[config.mk]
export PLATFORM = ihp-sg13g2
export DESIGN_NAME = qlearn_step_ctrl_flat
export DESIGN_NICKNAME = d
export VERILOG_FILES = /design/src/rtl/qlearn_step_ctrl_if.sv /design/src/rtl/qlearn_step_ctrl.sv /design/src/flat_wrapper.sv
export SDC_FILE = /design/constraint.sdc
export NUM_CORES = 1
export LEC_CHECK = 0
export ABC_CLOCK_PERIOD_IN_PS = 3580
export BUFFER_PORTS_ARGS = -buffer_cell sg13g2_buf_4
export CAP_MARGIN = 20
export CELL_PAD_IN_SITES_DETAIL_PLACEMENT = 0
export CELL_PAD_IN_SITES_GLOBAL_PLACEMENT = 1
export CORE_MARGIN = 35
export CORE_UTILIZATION = 30
export CTS_BUF_LIST = sg13g2_buf_4
export CTS_CLUSTER_DIAMETER = 60
export CTS_CLUSTER_SIZE = 4
export DETAILED_ROUTE_END_ITERATION = 10
export PLACE_DENSITY_LB_ADDON = 0.1
export SETUP_SLACK_MARGIN = 0.1
export SLEW_MARGIN = 20
export SYNTH_ARGS = -nofsm -noshare
export SYNTH_HDL_FRONTEND = slang
export SYNTH_SLANG_ARGS = --single-unit
[constraint.sdc]
create_clock -name CLK -period 3.58 [get_ports CLK]
set_clock_uncertainty 0.1 [all_clocks]
set_input_delay 0.179 -clock CLK [delete_from_list [all_inputs] [get_ports CLK]]
set_output_delay 0.179 -clock CLK [all_outputs]
set_load 0.05 [all_outputs]
[src/rtl/qlearn_step_ctrl_if.sv]
// Handshake bundle between the Q-learning step sequencer and its datapath:
// network-state input, reward comparator, Q-table request pair and action hand-off.
interface qlearn_step_ctrl_if;
  logic        s_valid;
  logic [2:0]  s_in;
  logic        rc_en;
  logic [2:0]  rc_state;
  logic [13:0] rc_reward;
  logic        q_rd_req;
  logic        q_rd_ack;
  logic        q_wr_req;
  logic        q_wr_ack;
  logic [13:0] reward_q;
  logic        act_valid;
  logic        act_ready;

  modport master (
    input  s_valid, s_in, rc_reward, q_rd_ack, q_wr_ack, act_ready,
    output rc_en, rc_state, q_rd_req, q_wr_req, reward_q, act_valid
  );

  modport slave (
    output s_valid, s_in, rc_reward, q_rd_ack, q_wr_ack, act_ready,
    input  rc_en, rc_state, q_rd_req, q_wr_req, reward_q, act_valid
  );
endinterface

[src/rtl/qlearn_step_ctrl.sv]
// Sequencer for one Q-learning iteration: observe, reward, Q read/write, act.
// Optional macro WATCHDOG_EN bounds every ack wait to WD_LIMIT cycles and sets sticky wd_err.
module qlearn_step_ctrl #(
  parameter int STEPS_PER_EP = 16,
  parameter int NUM_EP       = 8,
  parameter int CNT_W        = 8,
  parameter int WD_LIMIT     = 255
) (
  input  logic                  CLK,
  input  logic                  RST,
  input  logic                  start,
  qlearn_step_ctrl_if.master    bus,
  output logic                  busy,
  output logic                  done,
  output logic [CNT_W-1:0]      step_cnt,
  output logic [CNT_W-1:0]      ep_cnt,
  output logic                  wd_err
);

  typedef enum logic [2:0] {
    IDLE, OBSERVE, REWARD, LATCH, QREAD, QWRITE, ACT, DONE
  } state_t;

  localparam logic [CNT_W-1:0] STEPS_C = CNT_W'(STEPS_PER_EP);
  localparam logic [CNT_W-1:0] NUM_C   = CNT_W'(NUM_EP);

  state_t            state, state_next;
  logic [CNT_W-1:0]  step_next, ep_next, step_inc, ep_inc;
  logic [2:0]        rc_state_r, rc_state_next;
  logic [13:0]       reward_r, reward_next;
  logic              handshake;

`ifdef WATCHDOG_EN
  localparam logic [CNT_W-1:0] WD_LAST = CNT_W'(WD_LIMIT - 1);
  logic [CNT_W-1:0]  wd_cnt, wd_cnt_next;
  logic              wd_err_next;
`endif

  always_ff @(posedge CLK) begin
    if (!RST) begin
      state      <= IDLE;
      step_cnt   <= '0;
      ep_cnt     <= '0;
      rc_state_r <= '0;
      reward_r   <= '0;
    end else begin
      state      <= state_next;
      step_cnt   <= step_next;
      ep_cnt     <= ep_next;
      rc_state_r <= rc_state_next;
      reward_r   <= reward_next;
    end
  end

  always_comb begin
    state_next    = state;
    step_next     = step_cnt;
    ep_next       = ep_cnt;
    rc_state_next = rc_state_r;
    reward_next   = reward_r;
    step_inc      = step_cnt + CNT_W'(1);
    ep_inc        = ep_cnt + CNT_W'(1);
    handshake     = 1'b0;

    case (state)
      IDLE: begin
        step_next = '0;
        ep_next   = '0;
        if (start) state_next = OBSERVE;
      end
      OBSERVE: begin
        if (bus.s_valid) begin
          rc_state_next = bus.s_in;
          state_next    = REWARD;
        end
      end
      REWARD: state_next = LATCH;
      LATCH: begin
        reward_next = bus.rc_reward;
        state_next  = QREAD;
      end
      QREAD: begin
        if (bus.q_rd_ack) begin
          handshake  = 1'b1;
          state_next = QWRITE;
        end
      end
      QWRITE: begin
        if (bus.q_wr_ack) begin
          handshake  = 1'b1;
          state_next = ACT;
        end
      end
      ACT: begin
        if (bus.act_ready) begin
          handshake = 1'b1;
          // Episode roll-over: the completed step closes the episode.
          if (step_inc == STEPS_C) begin
            step_next  = '0;
            ep_next    = ep_inc;
            state_next = (ep_inc == NUM_C) ? DONE : OBSERVE;
          end else begin
            step_next  = step_inc;
            state_next = OBSERVE;
          end
        end
      end
      DONE: begin
        if (!start) state_next = IDLE;
      end
      default: state_next = IDLE;
    endcase

`ifdef WATCHDOG_EN
    wd_cnt_next = wd_cnt;
    wd_err_next = wd_err;
    if ((state == QREAD || state == QWRITE || state == ACT) && !handshake) begin
      if (wd_cnt == WD_LAST) begin
        wd_err_next = 1'b1;
        state_next  = DONE;
      end else begin
        wd_cnt_next = wd_cnt + CNT_W'(1);
      end
    end
    // Every state change is an entry into a fresh wait (or leaves the waits).
    if (state_next != state) wd_cnt_next = '0;
`endif
  end

`ifdef WATCHDOG_EN
  always_ff @(posedge CLK) begin
    if (!RST) begin
      wd_cnt <= '0;
      wd_err <= 1'b0;
    end else begin
      wd_cnt <= wd_cnt_next;
      wd_err <= wd_err_next;
    end
  end
`else
  logic unused_wd_limit;
  assign unused_wd_limit = |WD_LIMIT;
  assign wd_err          = 1'b0;
`endif

  assign bus.rc_en     = (state == REWARD);
  assign bus.rc_state  = rc_state_r;
  assign bus.q_rd_req  = (state == QREAD);
  assign bus.q_wr_req  = (state == QWRITE);
  assign bus.reward_q  = reward_r;
  assign bus.act_valid = (state == ACT);
  assign busy          = (state != IDLE) && (state != DONE);
  assign done          = (state == DONE);

endmodule

[src/flat_wrapper.sv]
// flat-port wrapper written by rule: the top's interface ports become plain ports
module qlearn_step_ctrl_flat 
#(
  parameter int STEPS_PER_EP = 16,
  parameter int NUM_EP       = 8,
  parameter int CNT_W        = 8,
  parameter int WD_LIMIT     = 255
)
  (CLK, RST, start, busy, done, step_cnt, ep_cnt, wd_err, bus_s_valid, bus_s_in, bus_rc_reward, bus_q_rd_ack, bus_q_wr_ack, bus_act_ready, bus_rc_en, bus_rc_state, bus_q_rd_req, bus_q_wr_req, bus_reward_q, bus_act_valid);
  qlearn_step_ctrl_if bus_i ();
  input  logic CLK;
  input  logic RST;
  input  logic start;
  output logic busy;
  output logic done;
  output logic [CNT_W-1:0] step_cnt;
  output logic [CNT_W-1:0] ep_cnt;
  output logic wd_err;
  input wire logic [$bits(bus_i.s_valid)-1:0] bus_s_valid;
  input wire logic [$bits(bus_i.s_in)-1:0] bus_s_in;
  input wire logic [$bits(bus_i.rc_reward)-1:0] bus_rc_reward;
  input wire logic [$bits(bus_i.q_rd_ack)-1:0] bus_q_rd_ack;
  input wire logic [$bits(bus_i.q_wr_ack)-1:0] bus_q_wr_ack;
  input wire logic [$bits(bus_i.act_ready)-1:0] bus_act_ready;
  output wire logic [$bits(bus_i.rc_en)-1:0] bus_rc_en;
  output wire logic [$bits(bus_i.rc_state)-1:0] bus_rc_state;
  output wire logic [$bits(bus_i.q_rd_req)-1:0] bus_q_rd_req;
  output wire logic [$bits(bus_i.q_wr_req)-1:0] bus_q_wr_req;
  output wire logic [$bits(bus_i.reward_q)-1:0] bus_reward_q;
  output wire logic [$bits(bus_i.act_valid)-1:0] bus_act_valid;
  assign bus_i.s_valid = bus_s_valid;
  assign bus_i.s_in = bus_s_in;
  assign bus_i.rc_reward = bus_rc_reward;
  assign bus_i.q_rd_ack = bus_q_rd_ack;
  assign bus_i.q_wr_ack = bus_q_wr_ack;
  assign bus_i.act_ready = bus_act_ready;
  assign bus_rc_en = bus_i.rc_en;
  assign bus_rc_state = bus_i.rc_state;
  assign bus_q_rd_req = bus_i.q_rd_req;
  assign bus_q_wr_req = bus_i.q_wr_req;
  assign bus_reward_q = bus_i.reward_q;
  assign bus_act_valid = bus_i.act_valid;
  qlearn_step_ctrl #(.STEPS_PER_EP(STEPS_PER_EP), .NUM_EP(NUM_EP), .CNT_W(CNT_W), .WD_LIMIT(WD_LIMIT)) u_core (.CLK(CLK), .RST(RST), .start(start), .bus(bus_i), .busy(busy), .done(done), .step_cnt(step_cnt), .ep_cnt(ep_cnt), .wd_err(wd_err));
endmodule
==> results of run 1 <==
==> Yosys cell counts, drive strengths merged <==
master	instances	area share (%)
a21o	3	1.1
a21oi	34	9.0
a22oi	4	1.2
and2	6	1.6
and3	6	2.2
and4	3	1.2
buf	12	2.8
dfrbpq	36	50
inv	8	1.2
mux4	1	1.1
nand2	24	5.1
nand2b	18	4.7
nand3	7	1.8
nand3b	1	0.36
nand4	5	1.6
nor2	18	3.8
nor2b	3	0.78
nor3	8	2.3
nor4	2	0.62
o21ai	19	4.9
or2	2	0.52
or3	1	0.36
or4	1	0.42
tiehi	1	0.21
tielo	1	0.21
xnor2	1	0.42
==> state kept, by name, indices dropped and copies added, names as in the netlist <==
name                 count
u_core.bus.rc_state      3
u_core.bus.reward_q     14
u_core.ep_cnt            8
u_core.state             3
u_core.step_cnt          8
==> metal layers <==
metal	GRT usage, %	vias up
Metal3	6.32	8
Metal2	9.02	759
Metal5	0	-
Metal1	-	990
Metal4	0	0
==> area by class of cell <==
cell class / count / area share (%)
Multi-Input combinational cell: 167 / 32.9
Timing Repair Buffer: 73 / 20.5
Inverter: 8 / 0.910
Tie cell: 37 / 5.61
Clock inverter: 4 / 0.455
Sequential cell: 36 / 36.9
Clock buffer: 9 / 2.73
==> logic make-up after synthesis <==
family | count (synthesis)
mux | 1
simple gates | 105
buf+inv | 20
compound gates | 60
flops | 36
other cells | 2
xor+xnor | 1
==> critical path: stages, from the launching register on <==
cell and delay (ps):
dfrbpq_1 270, nand3b_1 350, inv_1 150, buf_4 170
==> through the flow <==
stage / utilization (%) / std cells / area, um2 / hold WS, ps / power (mW)
final: 43.6 / 334 / 4780 / 18.3 / 0.959
after global routing: 43.6 / 334 / 4780 / 3.50 / 1.00
after CTS: 43.6 / 334 / 4780 / 6.70 / 0.971
after detailed placement: 42.2 / 321 / 4630 / 198 / 0.773
after global placement: 42.2 / 321 / 4630 / 196 / 0.773
after floorplan: - / 260 / 3750 / 182 / 0.704
==> path summary, 6_finish.rpt <==
| check | to | slack (ps) | cells past startpoint |
|---|---|---|---|
| setup / recovery | bus_act_valid | 2140 | 3 |
| hold / removal | u_core.bus.reward_q[5] | 20 | 3 |
| setup reg to reg | u_core.step_cnt[6] | 2190 | 5 |
| hold reg to reg | u_core.bus.reward_q[3] | 210 | 2 |
==> power breakdown <==
| group | switching [mW] | internal, mW | total (mW) |
|---|---|---|---|
| clock network | 0.0988 | 0.0954 | 0.195 |
| logic | 0.115 | 0.0729 | 0.188 |
| registers | 0.00885 | 0.568 | 0.576 |
| total | 0.222 | 0.736 | 0.959 |
==> metrics.txt, run 1 <==
max-fanout violation count=0; fill count=704; fin crit share=40.1%; DR vias=between 1500 and 2000; number of global-route vias before repair=1824; xor/xnor share of the synthesized area=0.415%; syn avg cell area=15.5 um2; Initial Utilization=31.8%; CP max FO=8; f_max=696 MHz; crit path launch type=register; Critical Path RT=3300 ps; first-pass GRT wire length=12.9 mm; Slew Limit Fails=0; main combinational cell family by area after synthesis=simple AND/OR/NAND/NOR gates; commonest non-fill, non-tap cell in the layout=buf_4; PnR worst setup slack=2140 ps; final setup violation count=0; CTS tree=done; WL Metal2=4.72 mm; sequential cell area=0.00176 mm2; die footprint=0.0317 mm2; detailed placer's ending HPWL=7.07 mm; TritonCTS Sinks=36; # Post-CTS Setup Buffers=0; clock buffer depth=2; Initial DRC Count=47; P_leak=407 nW; Setup Crit Path Kind=register to output pin; Worst-path clk slew=40 ps; Fin Setup TNS=0 ps; Max rail drop VDD=roughly 0.0034 V; remaining antenna violation count after routing=0; CP Capture Type=output pin; Power Dens Cells=200 mW/mm2; clock root cell=buf_4; ant diodes=0; pre-CTS WS=2200 ps; worst hold path startpoint=bus_rc_reward[5]; Cell Rows=27; htree depth=3; relative slew slack=86.3%; Nets=356; post-synthesis simple-gate area fraction=27.3%; number of CTS-inserted buffers=9; FF-to-FF Start=u_core.state[1]; drt pass-1 iters=4; tap cells=0; Total Wirelength=8.77 mm; share of cells above drive strength 1=between 20% and 30%; most frequent cells in the layout=buf_4 (71), dfrbpq_1 (36), tiehi (36), a21oi_1 (33), nand2_1 (23); compound-gate portion of the synthesized area=16.2%; wire per inst=about 26 um; critical path startpoint=u_core.state[2]; cts hold-fix bufs=0; vias per cell=5.26; Metal4 wire length=between 15 and 20 um; cell count after synthesis=225; RSZ-0062 raised after global routing=false; critical path arrival=1160 ps; Seq/Total Area, Yosys=about half; status=complete, no violations; pin slew with the least headroom to its limit=343 ps; Total GRT Usage=approximately 3.8%; Post-Syn Area=approximately 0.0035 mm2; Top Metal Used=Metal4; Area growth, synth to finish=36.9%; # DRC=0; wire length on Metal3=4.04 mm; Cell variety after synth=32; area of the multi-input gates=0.00157 mm2; Fin. Hold Viols=0; Max Cap Viol=0; die height=~180 um; Seq cells post-synth=36; min cycle time layout=1440 ps; post-synthesis mux area share=around 1.1%; Hold Path Class=primary input to register; largest net degree at the start of global routing=9; IO Port Bufs=62; grt total ovfl=0; initial antenna violation count=0; cts repair resizes=0; Die X=around 180 um; worst skew pair latency=230 ps; area of the core=roughly 0.011 mm2; RePlAce Congestion=0.519; Yosys warning total=1; io pins=64
No activity file was read; power rests on OpenSTA's default activity.
==> run 2: changes to the inputs <==
--- a/config.mk
+++ b/config.mk
@@ -5,7 +5,7 @@
 export SDC_FILE = /design/constraint.sdc
 export NUM_CORES = 1
 export LEC_CHECK = 0
-export ABC_CLOCK_PERIOD_IN_PS = 3580
+export ABC_CLOCK_PERIOD_IN_PS = 1430
 export BUFFER_PORTS_ARGS = -buffer_cell sg13g2_buf_4
 export CAP_MARGIN = 20
 export CELL_PAD_IN_SITES_DETAIL_PLACEMENT = 0
==> constraint.sdc (replaced) <==
create_clock -name CLK -period 1.43 [get_ports CLK]
set_clock_uncertainty 0.1 [all_clocks]
set_input_delay 0.0715 -clock CLK [delete_from_list [all_inputs] [get_ports CLK]]
set_output_delay 0.0715 -clock CLK [all_outputs]
set_load 0.05 [all_outputs]
==> metrics.txt, run 2 (synthesis results as in run 1) <==
commonest non-fill, non-tap cell in the layout=buf_4; # DRC=0; Placed Area=around 0.0047 mm2; crit-path cells=or4_1 -> nor2_2 -> and4_1 -> nor3_1 -> nor3_1; ant diodes=0; crit path launch type=register; f_max=about 800 MHz; Cell Rows=27; worst hold path startpoint=bus_s_valid; Fin. Hold Viols=0; CP Capture Type=register; Total GRT Usage=3.90%; Nets=roughly 380; number of global-route vias before repair=slightly above 2000; tap cells=0; wire length on Metal3=between 4 and 5 mm; Area growth, synth to finish=48.5%; Max Cap Viol=0; Hold Path Class=primary input to register; Crit path buffers/inverters=0; Initial Utilization=31.8%; CTS tree=done; clock buffer depth=2; Worst path max stage delay=280 ps; TritonCTS Sinks=36; pin slew with the least headroom to its limit=251 ps; most frequent cells in the layout=buf_4 (71), tiehi (36), a21oi_1 (33), dfrbpq_1 (33), nand2_1 (23); CP max FO=7; io pins=64; RePlAce Congestion=0.524; Power Dens Cells=~470 mW/mm2; Total Wirelength=9.04 mm; die footprint=0.0317 mm2; relative slew slack=90.0%; area of the core=between 0.01 and 0.015 mm2; Fin Setup TNS=0 ps; WL Metal2=~4.5 mm; remaining antenna violation count after routing=0; RSZ-0062 raised after global routing=true; wire per inst=24.8 um; detailed placer's ending HPWL=7.22 mm; DR vias=1879; Max rail drop VDD=0.00278 V; Worst-path clk slew=roughly 50 ps; initial antenna violation count=0; final setup violation count=0; CP top delay family=simple AND/OR/NAND/NOR gates; max-fanout violation count=0; Critical Path RT=1410 ps; grt total ovfl=0; Die X=178 um; IO Port Bufs=62; htree depth=3; drt pass-1 iters=4; critical path startpoint=u_core.step_cnt[6]; P_leak=around 390 nW; FF-to-FF Start=u_core.step_cnt[6]; Slew Limit Fails=0; reg-to-reg slack, setup=180 ps; first-pass GRT wire length=13.6 mm; share of cells above drive strength 1=a little under a quarter; Initial DRC Count=101; vias per cell=5.16; die height=178 um; critical path arrival=1230 ps; status=complete, no violations; Setup Crit Path Kind=register to register; cell repeated most along the worst path=nor3_1; largest net degree at the start of global routing=9; fin crit share=87.2%; number of flip-flops under the largest register name=14; Max stage delay cell, worst path=or4_1; post-route cell area=roughly 0.0052 mm2; worst skew pair latency=220 ps; number of CTS-inserted buffers=9; min cycle time layout=1250 ps; Metal4 wire length=96 um; clock root cell=buf_4
==> run 2: worst reg2reg max path, stage delays in order, from the launching register on <==
cell	delay, ps
dfrbpq_1	220
or4_1	280
nor2_2	150
and4_1	210
nor3_1	60
nor3_1	100
==> run 2: stage by stage <==
step           hold WS (ps)  std cells  setup WS, ps  power [mW]  utilization (%)
2_1_floorplan          74.6        260           107        1.76                -
3_3_place_gp            141        325           129        1.95             42.7
3_5_place_dp            145        325           106        1.95             42.7
4_1_cts                53.3        360           140        2.49             47.0
5_1_grt                69.5        364          88.0        2.57             47.3
6_report               73.5        364           183        2.46             47.3
==> run 2: final cells by class <==
class | count | area, um2
Fill cell | 691 | 5780
Sequential cell | 36 | 1770
Timing Repair Buffer | 100 | 1360
Inverter | 8 | 43.5
Tie cell | 37 | 269
Clock buffer | 9 | 131
Clock inverter | 7 | 38.1
Multi-Input combinational cell | 167 | 1580
==> run 2: final timing paths <==
check,cells after the start,endpoint
worst max register to register,5,u_core.state[1]
worst min register to register,2,u_core.bus.reward_q[7]
worst max-delay path,5,u_core.state[1]
worst min-delay path,4,u_core.bus.rc_state[0]
==> run 2: repair_timing <==
item,CTS,global route
hold endpoints to repair,21,0
resized for setup,0,2
setup buffers,1,4
endpoints found under the setup margin,1,5
hold buffers,18,0
pin swaps,1,3
==> run 2: per-layer routing <==
layer | vias up | global-route usage, % | part of all wire [%]
Metal5 | - | 0 | 0
Metal4 | 0 | 0 | 1.1
Metal3 | 16 | 6.93 | 49
Metal2 | 823 | 8.84 | 50
Metal1 | 1040 | - | -
==> run 2: power by group <==
group,switching [mW],internal [mW]
logic,0.297,0.223
registers,0.0218,1.42
clock network,0.248,0.245
==> run 3: changes to the inputs <==
--- a/config.mk
+++ b/config.mk
@@ -6,7 +6,7 @@
 export NUM_CORES = 1
 export LEC_CHECK = 0
 export ABC_CLOCK_PERIOD_IN_PS = 1430
-export BUFFER_PORTS_ARGS = -buffer_cell sg13g2_buf_4
+export BUFFER_PORTS_ARGS = -buffer_cell sg13g2_buf_2
 export CAP_MARGIN = 20
 export CELL_PAD_IN_SITES_DETAIL_PLACEMENT = 0
 export CELL_PAD_IN_SITES_GLOBAL_PLACEMENT = 1
==> metrics.txt, run 3 (synthesis results as in run 1) <==
CTS tree=done; number of global-route vias before repair=2009; Max Cap Viol=0; # DRC=0; Power Dens Cells=498 mW/mm2; number of flip-flops under the largest register name=14; P_leak=401 nW; first-pass GRT wire length=between 10 and 15 mm; share of cells above drive strength 1=between 20% and 30%; vias per cell=between 5 and 6; critical path arrival=1250 ps; Cell Rows=27; pre-CTS WS=134 ps; Nets=382; number of CTS-inserted buffers=9; reg-to-reg slack, setup=170 ps; placed cell count=328; die height=roughly 180 um; largest net degree at the start of global routing=9; Fin. Hold Viols=0; io pins=64; area of the core=around 0.011 mm2; relative slew slack=89.0%; detailed placer's ending HPWL=7.07 mm; Tot Pwr=~2.4 mW; grt total ovfl=0; f_max=795 MHz; clock buffer depth=2; initial antenna violation count=0; Total Wirelength=8.70 mm; Setup Crit Path Kind=register to register; Slew Limit Fails=0; Max rail drop VDD=0.00751 V; status=complete, no violations; IO Port Bufs=62; drt pass-1 iters=4; Initial Utilization=31.8%; worst skew pair latency=230 ps; cell repeated most along the worst path=nor3_1; Fin Setup TNS=0 ps; most frequent cells in the layout=buf_2 (63), tiehi (36), a21oi_1 (33), dfrbpq_1 (33), nand2_1 (23); DR vias=around 1900; fin crit share=88.0%; min cycle time layout=1260 ps; die footprint=about 0.032 mm2; fill count=710; htree depth=3; CP Capture Type=register; ant diodes=0; RSZ-0062 raised after global routing=false; RePlAce Congestion=roughly 0.53; Max stage delay cell, worst path=or4_1; Die X=178 um; pin slew with the least headroom to its limit=276 ps; Worst path max stage delay=roughly 280 ps; final core occ=~44%; crit path launch type=register; TritonCTS Sinks=36; PnR worst setup slack=172 ps; tap cells=0; final setup violation count=0; CP max FO=7; Critical Path RT=1420 ps; Hold Path Class=primary input to register; clock root cell=buf_4; Area growth, synth to finish=38.8%; commonest non-fill, non-tap cell in the layout=buf_2; max-fanout violation count=0; wire per inst=24.0 um; crit-path cells=or4_1 -> nor2_2 -> and4_1 -> nor3_1 -> nor3_1; filler-free cell count of the finished design=363; Initial DRC Count=67; Worst-path clk slew=50 ps; Total GRT Usage=about 3.8%; remaining antenna violation count after routing=0
[run 3: cell type report]
type / count / area [um2] / area share [%]
clock buffers: 9 / 131 / 2.69
clock inverters: 7 / 38.1 / 0.785
inverters: 8 / 43.5 / 0.898
multi-input cells: 167 / 1570 / 32.5
flip-flops and latches: 36 / 1770 / 36.5
tie cells: 37 / 269 / 5.53
repair buffers: 99 / 1030 / 21.2
[run 3: path summary, 6_finish.rpt]
kind | start | endpoint | cells past startpoint
worst max register to register | u_core.step_cnt[5] | u_core.state[1] | 5
worst min-delay path | bus_act_ready | u_core.state[2] | 4
worst min register to register | u_core.bus.reward_q[7] | u_core.bus.reward_q[7] | 2
worst max-delay path | u_core.step_cnt[5] | u_core.state[1] | 5
[run 3: per-layer routing]
metal   track usage, %  share of wire (%)  wire length, um
Metal5               0                  0                0
Metal3            6.66                 49             4290
Metal4               0               0.97               84
Metal2            8.52                 50             4320
[run 3: repair_timing]
item                                   in CTS  in global routing
setup buffers                               0                  1
endpoints found under the hold margin      20                  0
hold buffers                               18                  0
resized for setup                           0                  0
setup endpoints to repair                   0                  5
[run 3: metrics by stage]
stage	instance area (um2)	hold WS, ps
6_report	4850	66.7
5_1_grt	4850	62.9
4_1_cts	4840	49.8
3_5_place_dp	4370	147
3_3_place_gp	4370	145
2_1_floorplan	3750	74.6
[run 3: power breakdown]
| group | switching (mW) | total (mW) | internal, mW |
|---|---|---|---|
| clock network | 0.250 | 0.496 | 0.245 |
| logic | 0.289 | 0.480 | 0.190 |
| registers | 0.0180 | 1.44 | 1.42 |
[run 3: critical path, delay by kind of cell (launching register included)]
kind / cells / cell delay, ps
flip-flops: 1 / 230
AND/OR/NAND/NOR: 5 / 800
